==> config.mk <==
export PLATFORM = ihp-sg13g2
export DESIGN_NAME = scan_frame_sequencer
export DESIGN_NICKNAME = d
export VERILOG_FILES = /design/src/rtl/scan_frame_sequencer.sv
export SDC_FILE = /design/constraint.sdc
export NUM_CORES = 1
export LEC_CHECK = 0
export BUFFER_PORTS_ARGS = -buffer_cell sg13g2_buf_2
export CAP_MARGIN = 30
export CORE_AREA = 20 20 83 86
export CTS_CLUSTER_SIZE = 8
export DETAILED_ROUTE_END_ITERATION = 12
export DIE_AREA = 0 0 103 106
export GPL_ROUTABILITY_DRIVEN = 0
export PLACE_DENSITY = 0.57
export SYNTH_ARGS = -nofsm -noshare
export SYNTH_HDL_FRONTEND = slang
export SYNTH_SLANG_ARGS = --single-unit
==> constraint.sdc <==
create_clock -name clk -period 0.95 [get_ports clk]
set_input_delay 0.285 -clock clk [delete_from_list [all_inputs] [get_ports clk]]
set_output_delay 0.285 -clock clk [all_outputs]
set_load 0.03 [all_outputs]
==> src/rtl/scan_frame_sequencer.sv <==
// Scan-frame sequencer: produces scan_en, clk_scan and load_gold_n for the scan-chain core
// from the system clock. Every output is a flop loaded from the next-state logic.
module scan_frame_sequencer #(
    parameter int unsigned SCAN_LEN    = 8,
    parameter int unsigned HALF_PER    = 1,
    parameter int unsigned GOLD_CYCLES = 5
) (
    input  logic                              clk,
    input  logic                              rst,
    input  logic                              start,
    input  logic                              gold_req,
    input  logic                              abort,
    output logic                              scan_en,
    output logic                              clk_scan,
    output logic                              load_gold_n,
    output logic                              busy,
    output logic                              done,
    output logic [$clog2(SCAN_LEN+1)-1:0]     bit_cnt
);

    localparam int unsigned BW = $clog2(SCAN_LEN + 1);
    localparam int unsigned PW = $clog2(HALF_PER + 1);
    localparam int unsigned GW = $clog2(GOLD_CYCLES + 1);

    localparam logic [BW-1:0] BIT_LAST  = BW'(SCAN_LEN);
    localparam logic [PW-1:0] PH_LAST   = PW'(HALF_PER - 1);
    localparam logic [GW-1:0] GOLD_LAST = GW'(GOLD_CYCLES - 1);

    typedef enum logic [2:0] {
        IDLE  = 3'd0,
        GOLD  = 3'd1,
        SETUP = 3'd2,
        SHIFT = 3'd3,
        TAIL  = 3'd4
    } state_t;

    state_t          state_q, state_d;
    logic            scan_en_q, scan_en_d;
    logic            clk_scan_q, clk_scan_d;
    logic            load_gold_n_q, load_gold_n_d;
    logic            busy_q, busy_d;
    logic            done_q, done_d;
    logic [BW-1:0]   bit_cnt_q, bit_cnt_d;
    logic [PW-1:0]   phase_q, phase_d;
    logic [GW-1:0]   gold_cnt_q, gold_cnt_d;

    always_ff @(posedge clk or posedge rst) begin
        if (rst) begin
            state_q       <= IDLE;
            scan_en_q     <= 1'b0;
            clk_scan_q    <= 1'b0;
            load_gold_n_q <= 1'b1;
            busy_q        <= 1'b0;
            done_q        <= 1'b0;
            bit_cnt_q     <= '0;
            phase_q       <= '0;
            gold_cnt_q    <= '0;
        end else begin
            state_q       <= state_d;
            scan_en_q     <= scan_en_d;
            clk_scan_q    <= clk_scan_d;
            load_gold_n_q <= load_gold_n_d;
            busy_q        <= busy_d;
            done_q        <= done_d;
            bit_cnt_q     <= bit_cnt_d;
            phase_q       <= phase_d;
            gold_cnt_q    <= gold_cnt_d;
        end
    end

    always_comb begin
        state_d       = state_q;
        scan_en_d     = scan_en_q;
        clk_scan_d    = clk_scan_q;
        load_gold_n_d = load_gold_n_q;
        done_d        = 1'b0;
        bit_cnt_d     = bit_cnt_q;
        phase_d       = phase_q;
        gold_cnt_d    = gold_cnt_q;

        // Abort overrides every transition; bit_cnt is left showing progress so far.
        if (abort && (state_q != IDLE)) begin
            state_d       = IDLE;
            scan_en_d     = 1'b0;
            clk_scan_d    = 1'b0;
            load_gold_n_d = 1'b1;
        end else begin
            case (state_q)
                IDLE: begin
                    if (gold_req) begin
                        state_d       = GOLD;
                        load_gold_n_d = 1'b0;
                        gold_cnt_d    = '0;
                    end else if (start) begin
                        state_d    = SETUP;
                        scan_en_d  = 1'b1;
                        clk_scan_d = 1'b0;
                        bit_cnt_d  = '0;
                    end
                end
                GOLD: begin
                    if (gold_cnt_q == GOLD_LAST) begin
                        state_d       = IDLE;
                        load_gold_n_d = 1'b1;
                        done_d        = 1'b1;
                    end else begin
                        gold_cnt_d = gold_cnt_q + GW'(1);
                    end
                end
                SETUP: begin
                    state_d    = SHIFT;
                    scan_en_d  = 1'b1;
                    clk_scan_d = 1'b0;
                    phase_d    = '0;
                end
                SHIFT: begin
                    // phase_q counts cycles already spent in the current clk_scan level.
                    if (phase_q == PH_LAST) begin
                        phase_d = '0;
                        if (!clk_scan_q) begin
                            clk_scan_d = 1'b1;
                            bit_cnt_d  = bit_cnt_q + BW'(1);
                        end else begin
                            clk_scan_d = 1'b0;
                            if (bit_cnt_q == BIT_LAST) begin
                                state_d = TAIL;
                            end
                        end
                    end else begin
                        phase_d = phase_q + PW'(1);
                    end
                end
                TAIL: begin
                    state_d   = IDLE;
                    scan_en_d = 1'b0;
                    done_d    = 1'b1;
                end
                default: begin
                    state_d       = IDLE;
                    scan_en_d     = 1'b0;
                    clk_scan_d    = 1'b0;
                    load_gold_n_d = 1'b1;
                end
            endcase
        end

        busy_d = (state_d != IDLE);
    end

    assign scan_en     = scan_en_q;
    assign clk_scan    = clk_scan_q;
    assign load_gold_n = load_gold_n_q;
    assign busy        = busy_q;
    assign done        = done_q;
    assign bit_cnt     = bit_cnt_q;

endmodule

==> results.txt, run 1 <==
The hold violation total from the final report is 0. After synthesis, flip-flops and latches occupy 48.2% of the total area. Ranked by total cell area, the synthesized netlist is headed by sg13g2_dfrbpq_1, sg13g2_o21ai_1, sg13g2_nand2b_1. The remaining routing DRC violations came out at 0. The floorplan die area came out at 10900 um^2. STA classifies the critical path endpoint as a flop. From left edge to right edge, the die measures 103 um. The number of placed cells counting well taps came out at 125.

At the pin with the least slew margin, the transition time is 211 ps. The filler cell count in the final layout is 247. STA classifies the critical path startpoint as a flop. The final critical delay including setup and external delays came out at 884 ps.

In the global route stage, overall resource usage came out at 4.21%. The final layout contains routed wiring with a total length of 3010 um. The starting utilization of the core area came out at 40.4%. After technology mapping, the gate count stands at 98.

The die is 106 um tall. The total overflow left after global routing is 0. The yosys synthesis warning count is 1. The endpoint required time on the critical path is 1010 ps.

The area of the mapped netlist came out at 1520 um^2. The worst hold path belongs to the class reg2reg. Summing over every cut layer, the via total after detailed routing is 783. The standby leakage power came out at 127 nW. The placeable core area came out at 3770 um^2. Dividing the final minimum period by the clock period gives 93.1%. The clock input transition at the sequential cells of the worst setup and hold paths is 50 ps. Using the TritonRoute via totals, the vias-per-cell ratio works out to 5.89. The worst voltage drop across the vdd grid is 8040 uV. The worst hold path begins at gold_cnt_q[2]$_DFFE_PP0P_. The cell taking the most area after synthesis is sg13g2_dfrbpq_1. Entering global routing, the biggest net connects 9 pins. For the worst-skew pair, the clock arrives at the later sink with an insertion delay of 190 ps. The detailed router's first-iteration violation count came out at 43. The via count of the first global-routing pass is 794.

The number of nets in the layout is 139. The arrival time reported for the critical path endpoint came out at 940 ps. The maximum fanout encountered on the critical timing path came out at 8. Counting every net in the synthesized netlist gives 103. After detailed placement, the total cell area comes to 1750 um^2. The average footprint of a synthesized cell is 15.6 um^2. The critical path starts at state_q[0]$_DFF_PP0_. The number of antenna cells inserted came out at 0.

For this design, the CTS-stage hold fixing added 0 buffers. For the final database, setup skew stands at 10.8 ps. The completed layout was analyzed and its total power is 2.52 mW. Setup repair after global routing left no endpoint under its margin. The count of buffers from port buffering came out at 13. Once layout is complete, the cells apart from fillers number 133. The power density normalized to cell area is 1380 nW/um^2. The count of nets left with antenna violations once routing finished came out at 0. Setup violations remaining at the end of the flow were counted as 0. The final count of pins violating max slew is 0.

The reg-to-reg critical path startpoint is state_q[0]$_DFF_PP0_. The flow ran to the end, and the final reports show no timing, DRC or antenna violations. The area of all placed cells without fillers came out at 1830 um^2. The flop and latch count out of synthesis came out at 15. The tap cell count is 0.

The HPWL after detailed placement came out at 2320 um. The share of cells above drive strength 1 came out at 21.1%. The type of the worst setup path is reg2reg. In this run the count of I/O pins placed on the die edge is 14. The number of max-fanout violations in the final report is 0.

Compared with the post-synthesis result, the final layout area differs by 19.8%. The total clock sinks came out at 15. The TritonCTS clock tree is done. Headroom to the max-slew limit came out at 91.6%. The tree is rooted in a sg13g2_buf_2. The length of the first detailed-routing pass in iterations is 4. The level count of the clock H-tree is 2. The timing-limited maximum frequency is 1.13 GHz. In this run the core area contains 16 standard-cell rows.

The count of maximum capacitance violations came out at 0. Dividing the detail-routed wire length by the instance count gives 22.6 um. Across all hold checks on the routed design, the worst slack comes to 317 ps.

The synthesized design devotes to its leading area cell type 48.2% of total area. The total CTS buffers came out at 5. The number of distinct library cell variants in the gate-level netlist after synthesis is 25. Counting along the longest clock path gives a buffer depth of 2. The first global-routing pass estimated 4860 um of wire. The number of antenna violations at the first check in global routing is 0.
==> registers in the layout (all words and copies together), names as in the netlist <==
register     cells
bit_cnt          4
busy             1
clk_scan         1
done             1
gold_cnt_q       3
load_gold_n      1
scan_en          1
state_q          3
==> layout make-up <==
type,count,area [um^2],share of cell area [%]
repair buffers,33,290,15.9
multi-input cells,74,717,39.3
inverters,5,27.2,1.49
clock inverters,1,5.44,0.298
clock buffers,5,45.4,2.49
flip-flops and latches,15,740,40.6
==> final timing paths <==
path	endpoint	slack, ps	depth (start not counted)
hold / removal	gold_cnt_q[2]$_DFFE_PP0P_	320	1
setup reg to reg	gold_cnt_q[1]$_DFFE_PP0P_	70	5
max in group asynchronous	bit_cnt[2]$_DFFE_PP0P_	360	3
setup / recovery	gold_cnt_q[1]$_DFFE_PP0P_	70	5
min in group asynchronous	gold_cnt_q[0]$_DFFE_PP0P_	460	2
hold reg to reg	gold_cnt_q[2]$_DFFE_PP0P_	320	1
==> placed cells by master, fill, tap and decap left out <==
cell,count
sg13g2_mux2_1,1
sg13g2_nand3_1,4
sg13g2_a21oi_1,4
sg13g2_nor2_1,8
sg13g2_nor2b_2,3
sg13g2_nand2_1,5
sg13g2_nor2b_1,5
sg13g2_and2_1,1
sg13g2_nand3b_1,2
sg13g2_xor2_1,1
sg13g2_dfrbpq_2,3
sg13g2_o21ai_1,15
sg13g2_or4_1,1
sg13g2_a22oi_1,4
sg13g2_nand4_1,3
sg13g2_or3_1,1
sg13g2_nand2b_1,10
sg13g2_nor4_1,3
sg13g2_dfrbpq_1,12
sg13g2_buf_1,16
sg13g2_buf_4,1
sg13g2_buf_2,20
sg13g2_a221oi_1,1
sg13g2_a21o_1,1
sg13g2_inv_1,6
sg13g2_nor3_1,1
sg13g2_buf_8,1
==> Yosys cell counts <==
cell             instances
sg13g2_a221oi_1          1
sg13g2_nand3_1           4
sg13g2_mux2_1            1
sg13g2_buf_8             1
sg13g2_buf_2             2
sg13g2_inv_1             5
sg13g2_and2_1            1
sg13g2_o21ai_1          15
sg13g2_nand4_1           3
sg13g2_a22oi_1           4
sg13g2_nand3b_1          2
sg13g2_nor4_1            3
sg13g2_or3_1             1
sg13g2_nor3_1            1
sg13g2_or4_1             1
sg13g2_a21oi_1           4
sg13g2_nand2b_1         10
sg13g2_xor2_1            1
sg13g2_nor2b_1           6
sg13g2_nand2_1           5
sg13g2_dfrbpq_1         15
sg13g2_a21o_1            1
sg13g2_nor2_1            8
sg13g2_buf_1             1
sg13g2_nor2b_2           2
==> power by group <==
part           total (mW)  switching (mW)  internal, mW
Combinational       0.890           0.482         0.408
Clock               0.251           0.144         0.107
Sequential           1.38           0.189          1.19
==> per-layer routing <==
layer / vias up / GRT usage [%] / wire (um)
Metal5: - / 0 / 0
Metal4: 0 / 0 / 42
Metal2: 341 / 11.0 / 1710
Metal3: 14 / 6.52 / 1260
Metal1: 428 / - / -
==> logic make-up after synthesis <==
logic type	share of synthesized area, %
and+or+nand+nor	28.7
AOI/OAI and AO/OA	15.9
buffers and inverters	5.00
muxes	1.19
DFF	48.2
xor gates and xnor gates	0.952
==> stage by stage <==
stage	setup WS, ps	setup TNS (ps)	util [%]
detailed placement	-41.2	-125	46.3
CTS	6.42	0	47.8
floorplan	79.5	0	-
global route	4.13	0	48.4
global placement	-3.24	-4.73	46.3
finish	65.8	0	48.4
==> critical path, cell delays in order (launching register included) <==
cell and delay, ps:
sg13g2_dfrbpq_2 230, sg13g2_nor2b_2 150, sg13g2_o21ai_1 100, sg13g2_buf_1 100, sg13g2_o21ai_1 120, sg13g2_o21ai_1 70
==> repair_timing <==
action / CTS / global route
setup endpoints to repair: 2 / 9
pin swaps: 1 / 1
resized for setup: 1 / 4
setup buffers: 1 / 1
No activity file was read; power rests on OpenSTA's default activity.
==> inputs of run 2 (changes only) <==
--- a/config.mk
+++ b/config.mk
@@ -12,7 +12,8 @@
 export DETAILED_ROUTE_END_ITERATION = 12
 export DIE_AREA = 0 0 103 106
 export GPL_ROUTABILITY_DRIVEN = 0
-export PLACE_DENSITY = 0.57
+export PLACE_DENSITY_LB_ADDON = 0.12
+export SLEW_MARGIN = 25
 export SYNTH_ARGS = -nofsm -noshare
 export SYNTH_HDL_FRONTEND = slang
 export SYNTH_SLANG_ARGS = --single-unit
==> run 2 against run 1 <==
Non-clock buffer count grew 2. Fmax grew 0.84%. Critical path type unchanged. Utilization is the same. Sequential power shrank 3%. Critical path depth is the same. Power grew 0.30%. Highest routed layer unchanged.
==> results.txt, run 2 (synthesis gave the netlist of run 1 again) <==
The final-layout setup total negative slack was 0 ps (unchanged). The maximum number of buffers from clock root to sink is 2 (unchanged). The timing-limited maximum frequency is 1.14 GHz (+0.84%). The most frequent standard cell in the layout excluding fill and tap cells is sg13g2_buf_2. The area occupied by registers was 737 um^2 (-0.49%). The worst voltage drop across the vdd grid is 5230 uV (-35%). The run finished with clean final reports.

On the critical path, the stage with the largest delay is an instance of sg13g2_dfrbpq_1. The critical path capture point type is a flop. The arrival time reported for the critical path endpoint was 950 ps (about the same).

The height of the die came out at 106 um (unchanged). The share of cells above drive strength 1 is 19.3% (-1.8 points). The starting utilization of the core area is 40.4% (unchanged).

The final count of pins violating max slew came to 0 (unchanged). The row count is 16 (unchanged). The buffers plus inverters on the worst setup path came out at 1 (unchanged). The number of nets in the layout came out at 141 (+1.4%). The hold violation total from the final report came out at 0 (unchanged). The antenna violation net count after detailed routing was 0 (unchanged). The count of buffers from port buffering came out at 13 (unchanged).

The floorplan die area is 10900 um^2 (unchanged). The level count of the clock H-tree came out at 2 (unchanged). The power density normalized to cell area came out at 1390 nW/um^2 (+0.30%).

The vias per cell is 5.70 (-3.2%). The footprint of the multi-input gates came to 713 um^2 (-0.51%). The routed wire length came out at 2940 um (-2.3%). The max-slew headroom at the worst pin is 94.8% (+3.2 points).

The area added between synthesis and finish is 19.8% (unchanged). The cell sitting at the root of the clock tree is a sg13g2_buf_2. The number of antenna cells inserted is 0 (unchanged). The source-to-sink clock delay at the later pin of the worst-skew pair is 190 ps (about the same). The global-route wire length before repair was 4680 um (-3.7%). Setup repair after global routing left no endpoint under its margin. In the layout the commonest cells are sg13g2_buf_2, sg13g2_buf_1, sg13g2_o21ai_1, sg13g2_dfrbpq_1, sg13g2_nand2b_1. The critical path in this run is classified as reg2reg. The TritonCTS clock tree is done. The worst-case register-to-register setup slack is 70 ps (about the same). The worst setup skew after layout is 10.1 ps (-0.616 ps).

The overall track demand over capacity in global routing came out at 4.06% (-0.15 points). The filler cell count in the final layout came to 245 (-0.81%). The remaining routing DRC violations was 0 (unchanged).

The count of maximum capacitance violations came out at 0 (unchanged). The average routed wire per standard cell came out at 21.8 um (-3.7%). The number of antenna violations at the first check in global routing is 0 (unchanged). The placeable core area is 3770 um^2 (unchanged).

The length of the first detailed-routing pass in iterations is 4 (unchanged). The detailed router's first-iteration violation count is 46 (+7.0%). The top cell family by delay on the critical path is simple AND/OR/NAND/NOR gates. The total CTS buffers is 5 (unchanged). The measured slew at the worst slew-check pin came out at 131 ps (-79.9 ps). The standby leakage power is 125 nW (-0.88%). The final critical delay including setup and external delays is 877 ps (-7.40 ps). The HPWL after detailed placement is 2240 um (-3.2%).

The I/O pin total is 14 (unchanged). The tap cell count came out at 0 (unchanged). The share of the cycle needed by the critical path after routing is 92.3% (-0.78 points). The largest net degree at the start of global routing came to 9 (unchanged). The number of flip-flops in the largest register is 4 (unchanged). The final setup violation count came to 0 (unchanged). The via count of the first global-routing pass came out at 797 (+0.38%). The chip width is 103 um (unchanged). The clock input transition at the sequential cells of the worst setup and hold paths came out at 50 ps (about the same). The number of max-fanout violations in the final report is 0 (unchanged).

The vias after detailed routing was 769 (-1.8%). The sum of overflow across all layers after global routing came out at 0 (unchanged). The worst setup path is launched from a flop. The maximum fanout encountered on the critical timing path came to 5 (-3). The kind of path behind the tightest hold check is in2async. The utilization after layout came out at 48.4% (unchanged). The total clock sinks came out at 15 (unchanged). The endpoint required time on the critical path was 1020 ps (about the same). The biggest cell delay along the critical path came out at 210 ps (-20 ps). Traced cell by cell, the critical path runs through nor2b_1 -> a22oi_1 -> buf_4 -> o21ai_1 -> nand3_1.
run 2: final cells by class:
cell class              count  area share (%)
multi-input cells          74            39.1
clock buffers               5            2.49
inverters                   5            1.49
flip-flops and latches     15            40.4
clock inverters             1           0.298
repair buffers             35            16.3
run 2: report_power, final:
group          switching (mW)  total (mW)  internal, mW
clock network           0.152       0.259         0.107
logic                   0.504       0.928         0.425
registers               0.159        1.34          1.19
run 2: routing by layer:
metal	wire length [um]	part of all wire (%)	global-route usage (%)
Metal3	1200	41	6.09
Metal2	1720	58	10.9
Metal5	0	0	0
Metal4	27	0.92	0
run 2: worst register-to-register path: cells and delay by family, from the launching register on:
| kind | cells | stage delay [ps] |
|---|---|---|
| AO/OA/AOI/OAI | 2 | 200 |
| buffers and inverters | 1 | 100 |
| flip-flops | 1 | 210 |
| AND/OR/NAND/NOR | 2 | 240 |
run 2: final timing paths:
kind | startpoint | end | cells after the start
max | state_q[1]$_DFF_PP0_ | bit_cnt[2]$_DFFE_PP0P_ | 5
min | rst | bit_cnt[3]$_DFFE_PP0P_ | 2
max reg2reg | state_q[1]$_DFF_PP0_ | bit_cnt[2]$_DFFE_PP0P_ | 5
min reg2reg | gold_cnt_q[2]$_DFFE_PP0P_ | gold_cnt_q[2]$_DFFE_PP0P_ | 1
max in group asynchronous | rst | gold_cnt_q[2]$_DFFE_PP0P_ | 3
min in group clk | gold_cnt_q[2]$_DFFE_PP0P_ | gold_cnt_q[2]$_DFFE_PP0P_ | 1
run 2: what timing repair did:
item                       in CTS  in global routing
resized for setup               0                  3
hold buffers                    0                  0
setup endpoints to repair       0                  9
setup buffers                   0                  3
run 2: per-stage QoR:
| step | power (mW) | hold slack, ps | instance area [um^2] | instances | setup WS [ps] |
|---|---|---|---|---|---|
| global route | 2.71 | 303 | 1830 | 135 | 1.60 |
| floorplan | 1.94 | 282 | 1520 | 98 | 79.5 |
| finish | 2.53 | 321 | 1830 | 135 | 73.2 |
| global placement | 2.23 | 309 | 1740 | 126 | -20.4 |
| detailed placement | 2.25 | 316 | 1740 | 126 | -60.5 |
| CTS | 2.50 | 312 | 1790 | 132 | 13.4 |
==> inputs of run 3 (changes only) <==
==> constraint.sdc (replaced) <==
create_clock -name clk -period 0.95 [get_ports clk]
set_input_delay 0.0475 -clock clk [delete_from_list [all_inputs] [get_ports clk]]
set_output_delay 0.0475 -clock clk [all_outputs]
set_load 0.03 [all_outputs]
==> run 3 against run 2 <==
Worst setup slack got worse by 14 ps. Highest routed layer unchanged. Global-route usage about the same. Critical path type unchanged. Largest power group unchanged. Non-clock buffer count shrank 1.
==> results.txt, run 3 (synthesis gave the netlist of run 1 again) <==
The critical path goes through buf_1 -> nor2b_1 -> o21ai_1 -> a21o_1 -> mux2_1. The antenna violation net count after detailed routing came out at 0 (unchanged). The wire length on Metal2 came out at 1610 um (-6.5%). The amount of wire on Metal4 after detailed routing is 99 um (+270%). The count of maximum capacitance violations is 0 (unchanged). The final setup violation count came out at 0 (unchanged). The worst voltage drop across the vdd grid came out at 12800 uV (+150%).

The critical path in this run is classified as reg2reg. The final-layout setup total negative slack is 0 ps (unchanged). The max-slew headroom at the worst pin came out at 92.2% (-2.6 points). The path class of the tightest hold or removal check is in2reg.

The total CTS buffers is 5 (unchanged). The area occupied by registers is 737 um^2 (unchanged). The number of max-fanout violations in the final report came to 0 (unchanged). The length of the first detailed-routing pass in iterations came out at 4 (unchanged).

The biggest cell delay along the critical path is 220 ps (about the same). The vias per cell is 6.30 (+11%). The starting utilization of the core area is 40.4% (unchanged). The number of nets in the layout came out at 140 (-0.71%).

The measured slew at the worst slew-check pin came out at 197 ps (+65.7 ps). In this run the clock root is driven by a sg13g2_buf_2. The remaining routing DRC violations is 0 (unchanged). The clock input transition at the sequential cells of the worst setup and hold paths came to 60 ps (about the same).

The top cell types in the final layout, fill and taps aside, are sg13g2_buf_2, sg13g2_o21ai_1, sg13g2_buf_1, sg13g2_dfrbpq_1, sg13g2_nand2b_1. The most frequent standard cell in the layout excluding fill and tap cells is sg13g2_buf_2. The maximum number of buffers from clock root to sink came out at 2 (unchanged).

The source-to-sink clock delay at the later pin of the worst-skew pair is 190 ps (about the same). The largest net degree at the start of global routing is 9 (unchanged). The footprint of the multi-input gates is 717 um^2 (+0.51%). The area added between synthesis and finish is 22.1%.

TritonCTS built the clock tree. The detailed router's first-iteration violation count was 69 (+50%). The number of flip-flops in the largest register is 4 (unchanged). The hold violation total from the final report is 0 (unchanged). The overall track demand over capacity in global routing came out at 4.03% (-0.029 points). The chip width is 103 um (unchanged). The tap cell count is 0 (unchanged). The number of placed cells counting well taps came out at 122 (-3.2%). The critical path capture point type is a flop. The worst setup skew after layout came out at 8.35 ps (-1.79 ps). The vias after detailed routing is 844 (+9.8%). The worst setup path is launched from a flop. The via count of the first global-routing pass came out at 794 (-0.38%). The I/O pin total is 14 (unchanged). The number of antenna cells inserted came out at 0 (unchanged).

The HPWL after detailed placement is 2230 um (-0.43%). The filler cell count in the final layout was 233 (-4.9%). The endpoint required time on the critical path was 1020 ps (about the same).

The global-route wire length before repair came out at 4680 um (unchanged). The row count is 16 (unchanged). The power density normalized to cell area came out at 1390 nW/um^2 (-0.14%). The worst setup slack after layout is 58.9 ps (-14.3 ps). The number of antenna violations at the first check in global routing is 0 (unchanged).

The worst slack at placement came out at 15.6 ps (+76.0 ps). The average routed wire per standard cell came out at 22.0 um (+0.81%). The final standard cell count with taps included and fillers excluded is 134 (-0.74%). The utilization after layout is 49.3% (+0.96 points). The timing-limited maximum frequency was 1.12 GHz (-1.6%). The routed wire length is 2950 um (about the same).

The floorplan die area is 10900 um^2 (unchanged). The sum of overflow across all layers after global routing is 0 (unchanged). The total clock sinks is 15 (unchanged). The Metal3 wire length came out at 1240 um (+3.3%). The placeable core area came out at 3770 um^2 (unchanged). The run finished with clean final reports.

The final critical delay including setup and external delays came to 891 ps (+14.3 ps). The share of cells above drive strength 1 is 20.9% (+1.6 points). The standby leakage power came out at 128 nW (+1.8%). The final count of pins violating max slew is 0 (unchanged). The slowest cell on the critical path is sg13g2_dfrbpq_2.

The height of the die came to 106 um (unchanged). The maximum fanout encountered on the critical timing path came to 6 (+1). The share of the cycle needed by the critical path after routing is 93.8% (+1.5 points). The count of buffers from port buffering is 13 (unchanged). The arrival time reported for the critical path endpoint is 960 ps (about the same). The level count of the clock H-tree is 2 (unchanged).
run 3: changes by cell type in the layout (fill, tap and decap cells not counted), sizes merged:
cell	previous run	this run
buf	40	39
run 3: power by group:
group	internal [mW]	total, mW	switching (mW)
clock	0.107	0.256	0.149
sequential	1.19	1.34	0.151
combinational	0.464	0.985	0.522
total	1.76	2.58	0.822
run 3: critical path: cells and delay by family, from the launching register on:
kind	cells	cell delay, ps
buf+inv	1	90
compound gates	2	250
mux	1	160
flops	1	220
simple gates	1	40
run 3: routing by layer:
| metal | share of wire (%) | track usage, % |
|---|---|---|
| Metal2 | 55 | 10.8 |
| Metal3 | 42 | 6.06 |
| Metal4 | 3.4 | 0 |
| Metal5 | 0 | 0 |
run 3: final timing paths:
check | from | to | slack, ps | cells past startpoint
min | abort | load_gold_n$_DFFE_PP1P_ | 150 | 3
max | state_q[0]$_DFF_PP0_ | gold_cnt_q[0]$_DFFE_PP0P_ | 60 | 5
max in group asynchronous | rst | state_q[0]$_DFF_PP0_ | 540 | 4
min in group asynchronous | rst | scan_en$_DFFE_PP0P_ | 220 | 2
max reg2reg | state_q[0]$_DFF_PP0_ | gold_cnt_q[0]$_DFFE_PP0P_ | 60 | 5
min reg2reg | gold_cnt_q[2]$_DFFE_PP0P_ | gold_cnt_q[2]$_DFFE_PP0P_ | 320 | 1
run 3: area by class of cell:
| cell class | instances | area share, % |
|---|---|---|
| flip-flops and latches | 15 | 39.6 |
| clock buffers | 5 | 2.44 |
| clock inverters | 1 | 0.292 |
| multi-input cells | 74 | 38.5 |
| inverters | 5 | 1.46 |
| repair buffers | 34 | 17.7 |
run 3: repair_timing:
item,CTS,global route
setup buffers,0,6
resized for setup,0,3
setup endpoints to repair,0,9
hold buffers,0,0
run 3: stage by stage:
| stage | instance area [um^2] | hold WS (ps) | total power, mW |
|---|---|---|---|
| floorplan | 1520 | 176 | 1.94 |
| global placement | 1740 | 306 | 2.23 |
| detailed placement | 1740 | 302 | 2.23 |
| CTS | 1790 | 136 | 2.49 |
| global route | 1860 | 157 | 2.74 |
| finish | 1860 | 147 | 2.58 |
